### config.mk
export PLATFORM = asap7
export DESIGN_NAME = regfile_access_ctrl
export DESIGN_NICKNAME = d
export VERILOG_FILES = /design/src/rtl/regfile_access_ctrl.sv
export SDC_FILE = /design/constraint.sdc
export NUM_CORES = 1
export LEC_CHECK = 0
export BUFFER_PORTS_ARGS = -buffer_cell BUFx4_ASAP7_75t_R
export CORE_ASPECT_RATIO = 1.2
export CORE_MARGIN = 1.2
export CORE_UTILIZATION = 46
export CORNER = BC
export CTS_CLUSTER_SIZE = 30
export DETAILED_ROUTE_END_ITERATION = 8
export PLACE_DENSITY = 0.84
export SLEW_MARGIN = 20
export SYNTH_ARGS = -nofsm -noshare
export SYNTH_HDL_FRONTEND = slang
export SYNTH_SLANG_ARGS = --single-unit
### constraint.sdc
# times in ps, capacitances in fF
create_clock -name clk -period 210 [get_ports clk]
set_input_delay 31.5 -clock clk [delete_from_list [all_inputs] [get_ports clk]]
set_output_delay 31.5 -clock clk [all_outputs]
set_load 2 [all_outputs]
### src/rtl/regfile_access_ctrl.sv
// Regfile initiator: fetches rs1/rs2 operands over two read ports and issues writebacks
// over the write port, with x0 handling, RAW stalls against in-flight writes and ack timeouts.
module regfile_access_ctrl #(
  parameter int TIMEOUT_CYCLES = 16
) (
  input  logic        clk,
  input  logic        reset,
  input  logic        dec_valid,
  output logic        dec_ready,
  input  logic [4:0]  dec_rs1,
  input  logic [4:0]  dec_rs2,
  input  logic        dec_use_rs1,
  input  logic        dec_use_rs2,
  output logic        op_valid,
  input  logic        op_ready,
  output logic [31:0] op_rs1_data,
  output logic [31:0] op_rs2_data,
  input  logic        wb_valid,
  output logic        wb_ready,
  input  logic [4:0]  wb_rd,
  input  logic [31:0] wb_data,
  output logic [4:0]  rd_addr_a,
  output logic [4:0]  rd_addr_b,
  output logic        rd_addr_a_valid,
  output logic        rd_addr_b_valid,
  input  logic [31:0] rd_data_a,
  input  logic [31:0] rd_data_b,
  input  logic        rd_data_a_ack,
  input  logic        rd_data_b_ack,
  output logic [4:0]  wr_addr,
  output logic [31:0] wr_data,
  output logic        wr_data_valid,
  input  logic        wr_ack,
  output logic        err_timeout
);

  localparam int CW = $clog2(TIMEOUT_CYCLES + 1);
  localparam logic [CW-1:0] T_MAX = CW'(TIMEOUT_CYCLES);

  typedef enum logic [1:0] {R_IDLE, R_REQ, R_OUT} r_state_t;
  typedef enum logic [1:0] {W_IDLE, W_REQ, W_DRAIN} w_state_t;

  r_state_t      r_state, r_next;
  w_state_t      w_state, w_next;
  logic          need_a, need_b, dec_fire, wb_fire, wb_real, w_busy, hazard;
  logic          r_tick, w_tick;
  logic [CW-1:0] r_cnt, w_cnt;

  assign need_a   = dec_use_rs1 && (dec_rs1 != 5'd0);
  assign need_b   = dec_use_rs2 && (dec_rs2 != 5'd0);
  assign wb_ready = (w_state == W_IDLE) && !wr_ack;
  assign wb_fire  = wb_valid && wb_ready;
  assign wb_real  = wb_fire && (wb_rd != 5'd0);
  // wr_addr is never 0 while busy, since x0 writebacks are dropped at accept
  assign w_busy   = (w_state == W_REQ) || (w_state == W_DRAIN);
  assign hazard   = (need_a && ((w_busy && dec_rs1 == wr_addr) || (wb_real && dec_rs1 == wb_rd))) ||
                    (need_b && ((w_busy && dec_rs2 == wr_addr) || (wb_real && dec_rs2 == wb_rd)));
  assign dec_ready = (r_state == R_IDLE) && !rd_data_a_ack && !rd_data_b_ack && !hazard;
  assign dec_fire  = dec_valid && dec_ready;
  assign op_valid  = (r_state == R_OUT);

  always_ff @(posedge clk) begin
    if (reset) begin
      r_state <= R_IDLE;
      w_state <= W_IDLE;
    end else begin
      r_state <= r_next;
      w_state <= w_next;
    end
  end

  always_comb begin
    r_next = r_state;
    case (r_state)
      R_IDLE:  if (dec_fire) r_next = (need_a || need_b) ? R_REQ : R_OUT;
      R_REQ:   if ((!rd_addr_a_valid || rd_data_a_ack) && (!rd_addr_b_valid || rd_data_b_ack))
                 r_next = R_OUT;
      R_OUT:   if (op_ready) r_next = R_IDLE;
      default: r_next = R_IDLE;
    endcase
  end

  always_comb begin
    w_next = w_state;
    case (w_state)
      W_IDLE:  if (wb_real) w_next = W_REQ;
      W_REQ:   if (wr_ack) w_next = W_DRAIN;
      W_DRAIN: if (!wr_ack) w_next = W_IDLE;
      default: w_next = W_IDLE;
    endcase
  end

  // Read port requests and operand capture; a port drops its valid right after its ack
  always_ff @(posedge clk) begin
    if (reset) begin
      rd_addr_a       <= 5'd0;
      rd_addr_b       <= 5'd0;
      rd_addr_a_valid <= 1'b0;
      rd_addr_b_valid <= 1'b0;
      op_rs1_data     <= 32'd0;
      op_rs2_data     <= 32'd0;
    end else if (dec_fire) begin
      rd_addr_a       <= dec_rs1;
      rd_addr_b       <= dec_rs2;
      rd_addr_a_valid <= need_a;
      rd_addr_b_valid <= need_b;
      op_rs1_data     <= 32'd0;
      op_rs2_data     <= 32'd0;
    end else if (r_state == R_REQ) begin
      if (rd_addr_a_valid && rd_data_a_ack) begin
        op_rs1_data     <= rd_data_a;
        rd_addr_a_valid <= 1'b0;
      end
      if (rd_addr_b_valid && rd_data_b_ack) begin
        op_rs2_data     <= rd_data_b;
        rd_addr_b_valid <= 1'b0;
      end
    end
  end

  always_ff @(posedge clk) begin
    if (reset) begin
      wr_addr       <= 5'd0;
      wr_data       <= 32'd0;
      wr_data_valid <= 1'b0;
    end else if (w_state == W_IDLE && wb_real) begin
      wr_addr       <= wb_rd;
      wr_data       <= wb_data;
      wr_data_valid <= 1'b1;
    end else if (w_state == W_REQ && wr_ack) begin
      wr_data_valid <= 1'b0;
    end
  end

  // Timeout counters tick only on REQ cycles that end without the request completing
  assign r_tick = (r_state == R_REQ) && (r_next == R_REQ) && (r_cnt != T_MAX);
  assign w_tick = (w_state == W_REQ) && (w_next == W_REQ) && (w_cnt != T_MAX);

  always_ff @(posedge clk) begin
    if (reset) begin
      r_cnt       <= '0;
      w_cnt       <= '0;
      err_timeout <= 1'b0;
    end else begin
      if (r_next != r_state) r_cnt <= '0;
      else if (r_tick)       r_cnt <= r_cnt + 1'b1;
      if (w_next != w_state) w_cnt <= '0;
      else if (w_tick)       w_cnt <= w_cnt + 1'b1;
      if ((r_tick && r_cnt == T_MAX - 1'b1) || (w_tick && w_cnt == T_MAX - 1'b1))
        err_timeout <= 1'b1;
    end
  end

endmodule

# --- Yosys cells after proc, flatten, opt, wreduce, memory -nomap -nowiden ---
# Index checks and enable logic that the tools add are counted.
op_classes:
  n_mux: 17
  add_sub_neg: 2
  reduce_logical: 56
  n_eq_ne: 16
ops:
  columns: ["operator", "n"]
  rows:
  - ["logical AND 1 bit", 26]
  - ["equality test 5 bit", 4]
  - ["nonzero test 5 bit", 3]
  - ["2-to-1 mux 2 bit", 7]
  - ["case mux 2 bit (3 select lines)", 2]
  - ["adder 5 x 1 -> 5 bit (second input constant)", 2]
  - ["equality test 5 x 4 -> 1 bit (second input constant)", 2]
  - ["!= test 5 bit (second input constant)", 2]
  - ["equality test 2 x 1 -> 1 bit (second input constant)", 4]
  - ["logical OR 1 bit", 8]
  - ["2-to-1 mux 1 bit", 8]
  - ["AND reduction 2 bit", 4]
  - ["nonzero test 2 bit", 4]
  - ["zero test 1 bit", 6]
  - ["OR reduction 2 bit", 3]
  - ["equality test 2 bit (second input constant)", 2]
  - ["zero test 2 bit", 2]
  - ["!= test 2 bit", 2]
word_totals:
  elab_cells: 105
  ff_bits: 129
  in_bits: 121
  out_inout_bits: 118

# --- Depth between registers and ports, before layout ---
# Gate-level depths: netlist of the first run.
depth:
  depth_word: 18
  depth_mapped: 8
  ltp_nobuf: 6

# --- Worst setup path after synthesis of the first run ---
# No wires, ideal clock.
synth_path:
  path_kind: "reg-to-reg"
  start: "register w_state[0]"
  end: "register op_rs1_data[0]"
  t_arrival_ps: 213.2
  synth_period_minus_slack_ps: 228.4
  t_required_ps: 194.8
  setup_time_ps: 15.2
  path_stages_with_launch: 8
  n_path_buf: 1
  setup_slack_ps: -18.4
  cell_sequence: "DFFHQNx1 XOR2x2 NAND2x1 OR5x1 NAND3x1 OA21x2 BUFx6f OA211x2"
synth_via:
  elab_chain_len: 12
  word_cells_on_any_way: 20
  cone_classes: "eq/ne: 2; reduce/logical: 18"
synth_lines:
  columns: ["item", "line", "source"]
  rows:
  - ["from (decl)", "44", "w_state_t w_state, w_next;"]
  - ["from (signal assigned)", "68", "w_state <= w_next;"]
  - ["zero test 2 bit", "51", "assign wb_ready = (w_state == W_IDLE) && !wr_ack;"]
  - ["logical AND 1 bit", "51", null]
  - ["logical AND 1 bit", "52", "assign wb_fire = wb_valid && wb_ready;"]
  - ["logical AND 1 bit", "53", "assign wb_real = wb_fire && (wb_rd != 5'd0);"]
  - ["logical AND 1 bit (on tied branches)", "56, 57", null]
  - ["logical OR 1 bit (on tied branches)", "56, 57", null]
  - ["logical AND 1 bit (on tied branches)", "56, 57", null]
  - ["logical OR 1 bit (*)", "56", "assign hazard = (need_a && ((w_busy && dec_rs1 == wr_addr) || (wb_real && dec_rs1 == wb_rd))) ||"]
  - ["zero test 1 bit (*)", "58", "assign dec_ready = (r_state == R_IDLE) && !rd_data_a_ack && !rd_data_b_ack && !hazard;"]
  - ["logical AND 1 bit (*)", "58", null]
  - ["logical AND 1 bit (*)", "59", "assign dec_fire = dec_valid && dec_ready;"]
  - ["OR reduction 2 bit (no source line) (*)", null, null]
  - ["to (signal assigned)", "111", "op_rs1_data <= rd_data_a;"]
  - ["to (decl)", "16", "output logic [31:0] op_rs1_data,"]
# Mark *: on every way between the ends. The rest lies on a longest branch, timed or not.
# A chain may end at the register's enable or synchronous reset.

# --- Final worst setup path of the first run ---
layout_path:
  start: "register wr_addr[4]"
  end: "output dec_ready"
layout_via:
  elab_chain_len: 7
  word_cells_on_any_way: 11
  cone_classes: "eq/ne: 2; reduce/logical: 9"
layout_lines:
  columns: ["item", "line", "source"]
  rows:
  - ["from (decl)", "30", "output logic [4:0] wr_addr,"]
  - ["from (signal assigned)", "127", "wr_addr <= wb_rd;"]
  - ["equality test 5 bit (on tied branches)", "56, 57", null]
  - ["logical AND 1 bit (on tied branches)", "56, 57", null]
  - ["logical OR 1 bit (on tied branches)", "56, 57", null]
  - ["logical AND 1 bit (on tied branches)", "56, 57", null]
  - ["logical OR 1 bit (*)", "56", null]
  - ["zero test 1 bit (*)", "58", null]
  - ["logical AND 1 bit (*)", "58", null]
  - ["to (decl)", "9", "output logic dec_ready,"]
# Marked as above.

==> results of run 1 <==
-- critical path: stages (launching register included) --
cell and delay [ps]:
DFFHQNx1 41, BUFx3 18, XOR2x2 23, AND4x1 27, AOI22x1 13, OA21x2 21
BUFx6f 13
-- synth_stat cells (all sizes together) --
| library cell | instances | area share, % |
|---|---|---|
| AND2 | 9 | 0.95 |
| AND3 | 11 | 1.2 |
| AND4 | 6 | 0.74 |
| AND5 | 5 | 0.70 |
| AO21 | 78 | 8.2 |
| AO22 | 3 | 0.47 |
| AO32 | 2 | 0.28 |
| AOI21 | 5 | 0.70 |
| AOI22 | 1 | 0.18 |
| BUF | 44 | 4.5 |
| DFFHQN | 129 | 45 |
| INV | 127 | 6.7 |
| NAND2 | 13 | 1.4 |
| NAND3 | 3 | 0.74 |
| NOR2 | 1 | 0.11 |
| OA21 | 3 | 0.37 |
| OA211 | 110 | 15 |
| OA22 | 1 | 0.18 |
| OA31 | 1 | 0.26 |
| OA33 | 1 | 0.18 |
| OAI21 | 4 | 0.56 |
| OR2 | 40 | 4.2 |
| OR3 | 9 | 0.95 |
| OR4 | 2 | 0.25 |
| OR5 | 5 | 0.70 |
| XNOR2 | 14 | 2.7 |
| XOR2 | 10 | 1.9 |
-- layout by cell type (no fill, tap or decap), types with 2 or more instances in the layout --
cell type / instances
AO21x1: 78
AO32x1: 2
XOR2x2: 10
OAI21x1: 4
AO22x1: 3
INVx5: 5
OR4x1: 2
BUFx4: 238
NAND2x1: 13
AOI21x1: 5
OR3x1: 9
BUFx10: 17
INVx1: 127
OA21x2: 4
AND3x1: 10
BUFx6f: 21
AND2x2: 9
OR2x2: 40
INVx3: 5
NAND3x1: 2
OR5x1: 5
AND4x1: 6
BUFx24: 2
OA211x2: 110
DFFHQNx1: 128
BUFx3: 41
AND5x1: 4
BUFx2: 110
XNOR2x2: 14
-- through the flow --
step                      utilization, %  setup WS (ps)
after CTS                           72.0          -42.1
after floorplan                        -          -9.34
after global placement              63.0          -23.7
after global routing                72.9          -47.0
final                               72.9          -42.5
after detailed placement            63.0          -26.1
-- final cells by class --
cell class              count  area share [%]
clock buffers              20            3.52
inverters                 127            4.37
flip-flops and latches    129            29.6
well taps                 106            2.43
repair buffers            411            30.9
clock inverters            10           0.688
multi-input cells         338            28.5
-- how the worst max path moves through the flow --
| stage | startpoint | to | cells past startpoint |
|---|---|---|---|
| 6_report | wr_addr[4] | dec_ready | 6 |
| 5_1_grt | wr_addr[1] | dec_ready | 6 |
| 4_1_cts | w_state[0] | dec_ready | 6 |
| 3_5_place_dp | wb_rd[4] | op_rs1_data[2] | 8 |
| 3_3_place_gp | wb_rd[4] | op_rs1_data[17] | 8 |
| 2_1_floorplan | wb_rd[4] | op_rs1_data[0] | 8 |
-- per-layer routing --
| layer | GRT usage, % | vias up | part of all wire, % |
|---|---|---|---|
| M1 | - | 2925 | - |
| M2 | 21.6 | 3877 | 32 |
| M3 | 22.1 | 611 | 47 |
| M4 | 7.18 | 115 | 17 |
| M5 | 3.23 | 4 | 3.9 |
| M6 | 0 | 0 | 0 |
| M7 | 0 | - | 0 |
-- where the power goes --
group          switching [mW]  total (mW)  internal [mW]  leakage, nW
sequential             0.0101       0.975          0.965         21.2
combinational           0.156       0.431          0.275         66.3
clock                   0.413        1.05          0.639         5.00
total                   0.579        2.46           1.88         92.5
-- cells by family (layout without fill, tap and decap cells) --
logic type,after synthesis,count (layout),share of synthesized area [%]
compound gates,209,210,26.9
flops,129,129,45.4
xor+xnor,24,24,4.64
simple gates,104,104,11.9
buf+inv,171,568,11.2
-- state kept, by name (all words and copies together) (netlist names) --
register	count
rd_addr_b	5
w_state	2
op_rs2_data	32
wr_data_valid	1
r_state	2
rd_addr_b_valid	1
wr_data	32
rd_addr_a	5
wr_addr	5
rd_addr_a_valid	1
w_cnt	5
r_cnt	5
err_timeout	1
op_rs1_data	32
-- what timing repair did --
action / CTS / global route
pin swaps: 17 / 39
resized for setup: 22 / 18
setup endpoints to repair: 82 / 82
endpoints found under the hold margin: 110 / 0
hold buffers: 110 / 0
gates cloned: 8 / 3
setup buffers: 12 / 7
==> impl_metrics.py, run 1 <==
metrics = {
    "detailed_routing": {
        "drt-pass1-iter-count": 4,
        "vias": 7532,
        "routed_via_density": 6.60,
        "dr_wl_m4_um": 396,
        "wire_per_inst_um": 2.06,
        "drc": 0,
        "drt_iter0_markers": 163,
        "detail-route-antenna-nets": 0,
        "wl_m3_mm": 1.11,
        "m2Wirelength_um": 746,
        "routed_wl_mm": 2.35,
    },
    "clock_tree": {
        "clockRootBuffer": "BUFx4",
        "cts_max_level": 4,
        "cts.sinks": 129,
        "clk_latency_ps": 63,
        "cts_tree": "done",
        "cts_buffer_depth": 2,
        "clk_pin_slew_ps": 11,
        "cts_buffers": 17,
    },
    "cells_and_area": {
        "final_cells": 1141,
        "final_nets": 1145,
        "drive_gt1_share_pct": 61.4,
        "areaGrowthSynthToFinish_pct": 53.5,
        "fillers": 758,
        "seqCellArea_um2": 37.6,
        "antenna_cells": 0,
        "fin_area_um2": 127,
        "multi_input_area_um2": 36.3,
    },
    "setup_path": {
        "crit-reg2reg-launch": "wr_addr[4]",
        "critPathKind": "flip-flop to output pin",
        "startpoint_type": "flip-flop",
        "critPathCaptureType": "output pin",
        "reg2reg_to": "op_rs2_data[18]",
        "worstPathMaxFanout": 2,
        "cp_data_arrival_time_ps": 221,
        "required_ps": 179,
        "regToRegSetupSlack_ps": -31,
        "ff2ff_path_depth": 10,
    },
    "sta": {
        "slew_violations": 0,
        "setup_ws_ps": -42.5,
        "fmax_mhz": 3960,
        "rsz0062_at_grt": "true",
        "slew-limit-headroom_pct": 78.2,
        "skew_ps": 4.64,
        "timing.hold.ws_ps": 1.85,
        "period_share_pct": 120,
        "tightest_slew_ps": 69.7,
        "setup-tns-final_ps": -1985,
        "hold_viol": 0,
        "fin_crit_ps": 252,
        "setup_violations": 82,
    },
    "place": {
        "placed_area_um2": 110,
        "hpwlAfterDp_mm": 1.61,
        "port_buffers": 238,
        "routabilityCongestion": 0.555,
        "place_inst": 972,
    },
    "logic_synthesis": {
        "yosys_warnings": 1,
        "avgSynthCellArea_um2": 0.130,
        "syn-num-nets": 758,
        "yosysUniqueCellTypes": 30,
        "syn_area_um2": 82.9,
        "ys_seq_elements": 129,
        "synth_cells": 637,
        "synth_sequential_area_ratio_pct": 45.4,
    },
    "grt": {
        "track_usage_pct": 11.0,
        "grt_pass1_vias": 7221,
        "grt_max_degree": 37,
        "grt_pass1_wl_mm": 3.57,
        "gr-total-overflow": 0,
    },
    "status": {
        "violations": "setup timing",
        "status": "finished, violations left",
    },
    "die": {
        "dieArea_um2": 251,
        "io_pins": 239,
        "die_y_um": 17.1,
        "core-area_um2": 175,
        "start_util_pct": 47.5,
        "die_w_um": 14.7,
        "rows": 53,
    },
    "pwr": {
        "total_power_mw": 2.46,
        "p_leak_nw": 92.5,
        "pwr_density_cell_mw_per_mm2": 19300,
        "vdd_drop_max_mv": 7.65,
    },
    "worst_hold_path": {
        "min_path_cells": 4,
        "hold_class": "input pin to flip-flop",
        "hold_path_end": "r_state[1]",
        "hold_path_startpoint": "dec_valid",
    },
    "job": {
        "drv_cap": 0,
    },
}
Note: power is estimated with default switching activity, not from simulation.
==> run 2: changes to the inputs <==
- CELL_PAD_IN_SITES_DETAIL_PLACEMENT: unset -> 1
- CELL_PAD_IN_SITES_GLOBAL_PLACEMENT: unset -> 2
- CORE_UTILIZATION: 46 -> 28
==> impl_metrics.py, run 2 (synthesis results as in run 1) <==
metrics = {
    "status": {
        "status": "finished, violations left",
        "violations": "setup timing",
    },
    "detailed_routing": {
        "drc": 0,
        "wire_per_inst_um": 2.18,
        "vias": 7357,
        "drt_iter0_markers": 128,
        "routed_wl_mm": 2.55,
        "drt-pass1-iter-count": 2,
        "routed_via_density": 6.28,
        "detail-route-antenna-nets": 0,
    },
    "setup_path": {
        "critPathKind": "flip-flop to output pin",
        "cp_data_arrival_time_ps": 225,
        "critPathCaptureType": "output pin",
        "regToRegSetupSlack_ps": -22,
        "required_ps": 179,
        "reg2reg_to": "op_rs1_data[2]",
        "crit-reg2reg-launch": "w_state[0]",
        "ff2ff_path_depth": 9,
        "worstPathMaxFanout": 3,
        "startpoint_type": "flip-flop",
    },
    "pwr": {
        "comb_power_share_pct": 16.2,
        "p_leak_nw": 93.0,
        "seqPwrFrac_pct": 36.6,
        "vdd_drop_max_mv": 7.67,
        "p_sw_share_pct": 22.4,
        "p_int_mw": 2.07,
        "switchingPower_mw": 0.598,
        "power_frac_clock_pct": 47.3,
        "pwr_density_cell_mw_per_mm2": 20700,
    },
    "job": {
        "drv_cap": 0,
    },
    "cells_and_area": {
        "final_common_cell": "BUFx4",
        "reg.largest.list": "op_rs1_data: 32 flops, op_rs2_data: 32 flops, wr_data: 32 flops",
        "areaGrowthSynthToFinish_pct": 55.5,
        "fillers": 1853,
        "antenna_cells": 0,
        "drive_gt1_share_pct": 61.5,
        "most-common-layout-cells": "BUFx4, DFFHQNx1, INVx1, BUFx2, OA211x2",
        "final_nets": 1141,
        "utilization_pct": 44.2,
    },
    "die": {
        "dieArea_um2": 385,
        "die_w_um": 18.1,
        "io_pins": 239,
        "core-area_um2": 292,
        "rows": 69,
        "start_util_pct": 28.4,
        "die_y_um": 21.2,
    },
    "sta": {
        "timing.hold.ws_ps": 5.28,
        "hold_viol": 0,
        "setup_violations": 80,
        "skew_ps": 3.82,
        "period_share_pct": 122,
        "slew-limit-headroom_pct": 77.5,
        "fmax_mhz": 3900,
        "fin_crit_ps": 257,
        "setup_ws_ps": -46.6,
        "rsz0062_at_grt": "true",
        "slew_violations": 0,
        "tightest_slew_ps": 72.1,
    },
    "clock_tree": {
        "cts_buffers": 17,
        "clockRootBuffer": "BUFx4",
        "cts_max_level": 4,
        "cts.sinks": 129,
        "clk_pin_slew_ps": 12,
        "cts_tree": "done",
        "cts_buffer_depth": 2,
        "clk_latency_ps": 62,
    },
    "grt": {
        "track_usage_pct": 7.97,
        "grt_pass1_wl_mm": 3.90,
        "grt_pass1_vias": 7346,
        "gr-total-overflow": 0,
        "grt_max_degree": 39,
    },
    "worst_hold_path": {
        "hold_path_startpoint": "dec_valid",
        "hold_path_end": "r_state[1]",
        "hold_class": "input pin to flip-flop",
        "min_path_cells": 4,
    },
    "place": {
        "hpwlAfterDp_mm": 1.78,
        "port_buffers": 238,
        "routabilityCongestion": 0.536,
    },
}
run 2: cell types whose count changed in the layout (fill, tap and decap cells not counted), moves of 2 or more:
cell    before  now
BUFx24       2    4
BUFx12       1    3
INVx3        5    2
BUFx6f      21   18
BUFx4f       0    2
AND3x4       0    2
run 2: worst max-delay path by stage:
stage          slack [ps]       start               to  cells past startpoint
6_report              -47  w_state[0]        dec_ready                      6
5_1_grt               -54  w_state[0]        dec_ready                      6
4_1_cts               -51  w_state[0]        dec_ready                      6
3_5_place_dp          -35    wb_rd[4]  op_rs1_data[20]                      8
3_3_place_gp          -33    wb_rd[4]  op_rs1_data[13]                      8
2_1_floorplan          -9    wb_rd[4]   op_rs1_data[0]                      8
run 2: what timing repair did:
| action | 4_1_cts | 5_1_grt |
|---|---|---|
| resized for setup | 28 | 15 |
| hold buffers | 109 | 0 |
| setup buffers | 6 | 9 |
| setup endpoints to repair | 38 | 85 |
| cloned | 4 | 4 |
| pin swaps | 16 | 20 |
| endpoints found under the hold margin | 110 | 0 |
run 2: layout make-up:
type / instances / area (um2) / share of cell area (%)
Sequential cell: 129 / 37.6 / 29.2
Clock inverter: 6 / 0.554 / 0.430
Timing Repair Buffer: 408 / 38.9 / 30.2
Multi-Input combinational cell: 337 / 36.3 / 28.1
Inverter: 127 / 5.57 / 4.32
Tap cell: 138 / 4.02 / 3.12
Clock buffer: 26 / 5.96 / 4.63
run 2: power by group through the flow:
stage,logic [mW],clock network (mW),registers (mW)
after floorplan,0.194,0,1.00
final,0.430,1.26,0.975
after detailed placement,0.356,0,1.00
after CTS,0.418,1.27,0.975
after global routing,0.449,1.30,0.975
after global placement,0.355,0,1.00
run 2: critical path, stage by stage, from the launching register on:
cell	delay, ps
DFFHQNx1	44
XOR2x2	29
NAND2x1	6
OR5x1	34
AND3x4	21
OA21x2	13
BUFx6f	13
run 2: stage by stage:
stage	TNS, ps	instance area [um2]	setup slack, ps	instances	power, mW
4_1_cts	-1214	127	-51.3	1160	2.67
3_5_place_dp	-2878	111	-35.4	1009	1.36
5_1_grt	-1787	129	-54.3	1171	2.73
3_3_place_gp	-2724	111	-33.1	1009	1.36
2_1_floorplan	-600	82.9	-9.34	637	1.20
6_report	-1329	129	-46.6	1171	2.67
run 2: layer usage:
| layer | vias up | wire length (um) | global-route usage (%) |
|---|---|---|---|
| M1 | 2917 | - | - |
| M2 | 3945 | 984 | 16.5 |
| M3 | 388 | 1160 | 15.3 |
| M4 | 107 | 311 | 4.91 |
| M5 | 0 | 94 | 2.47 |
| M6 | 0 | 0 | 0 |
| M7 | - | 0 | 0 |
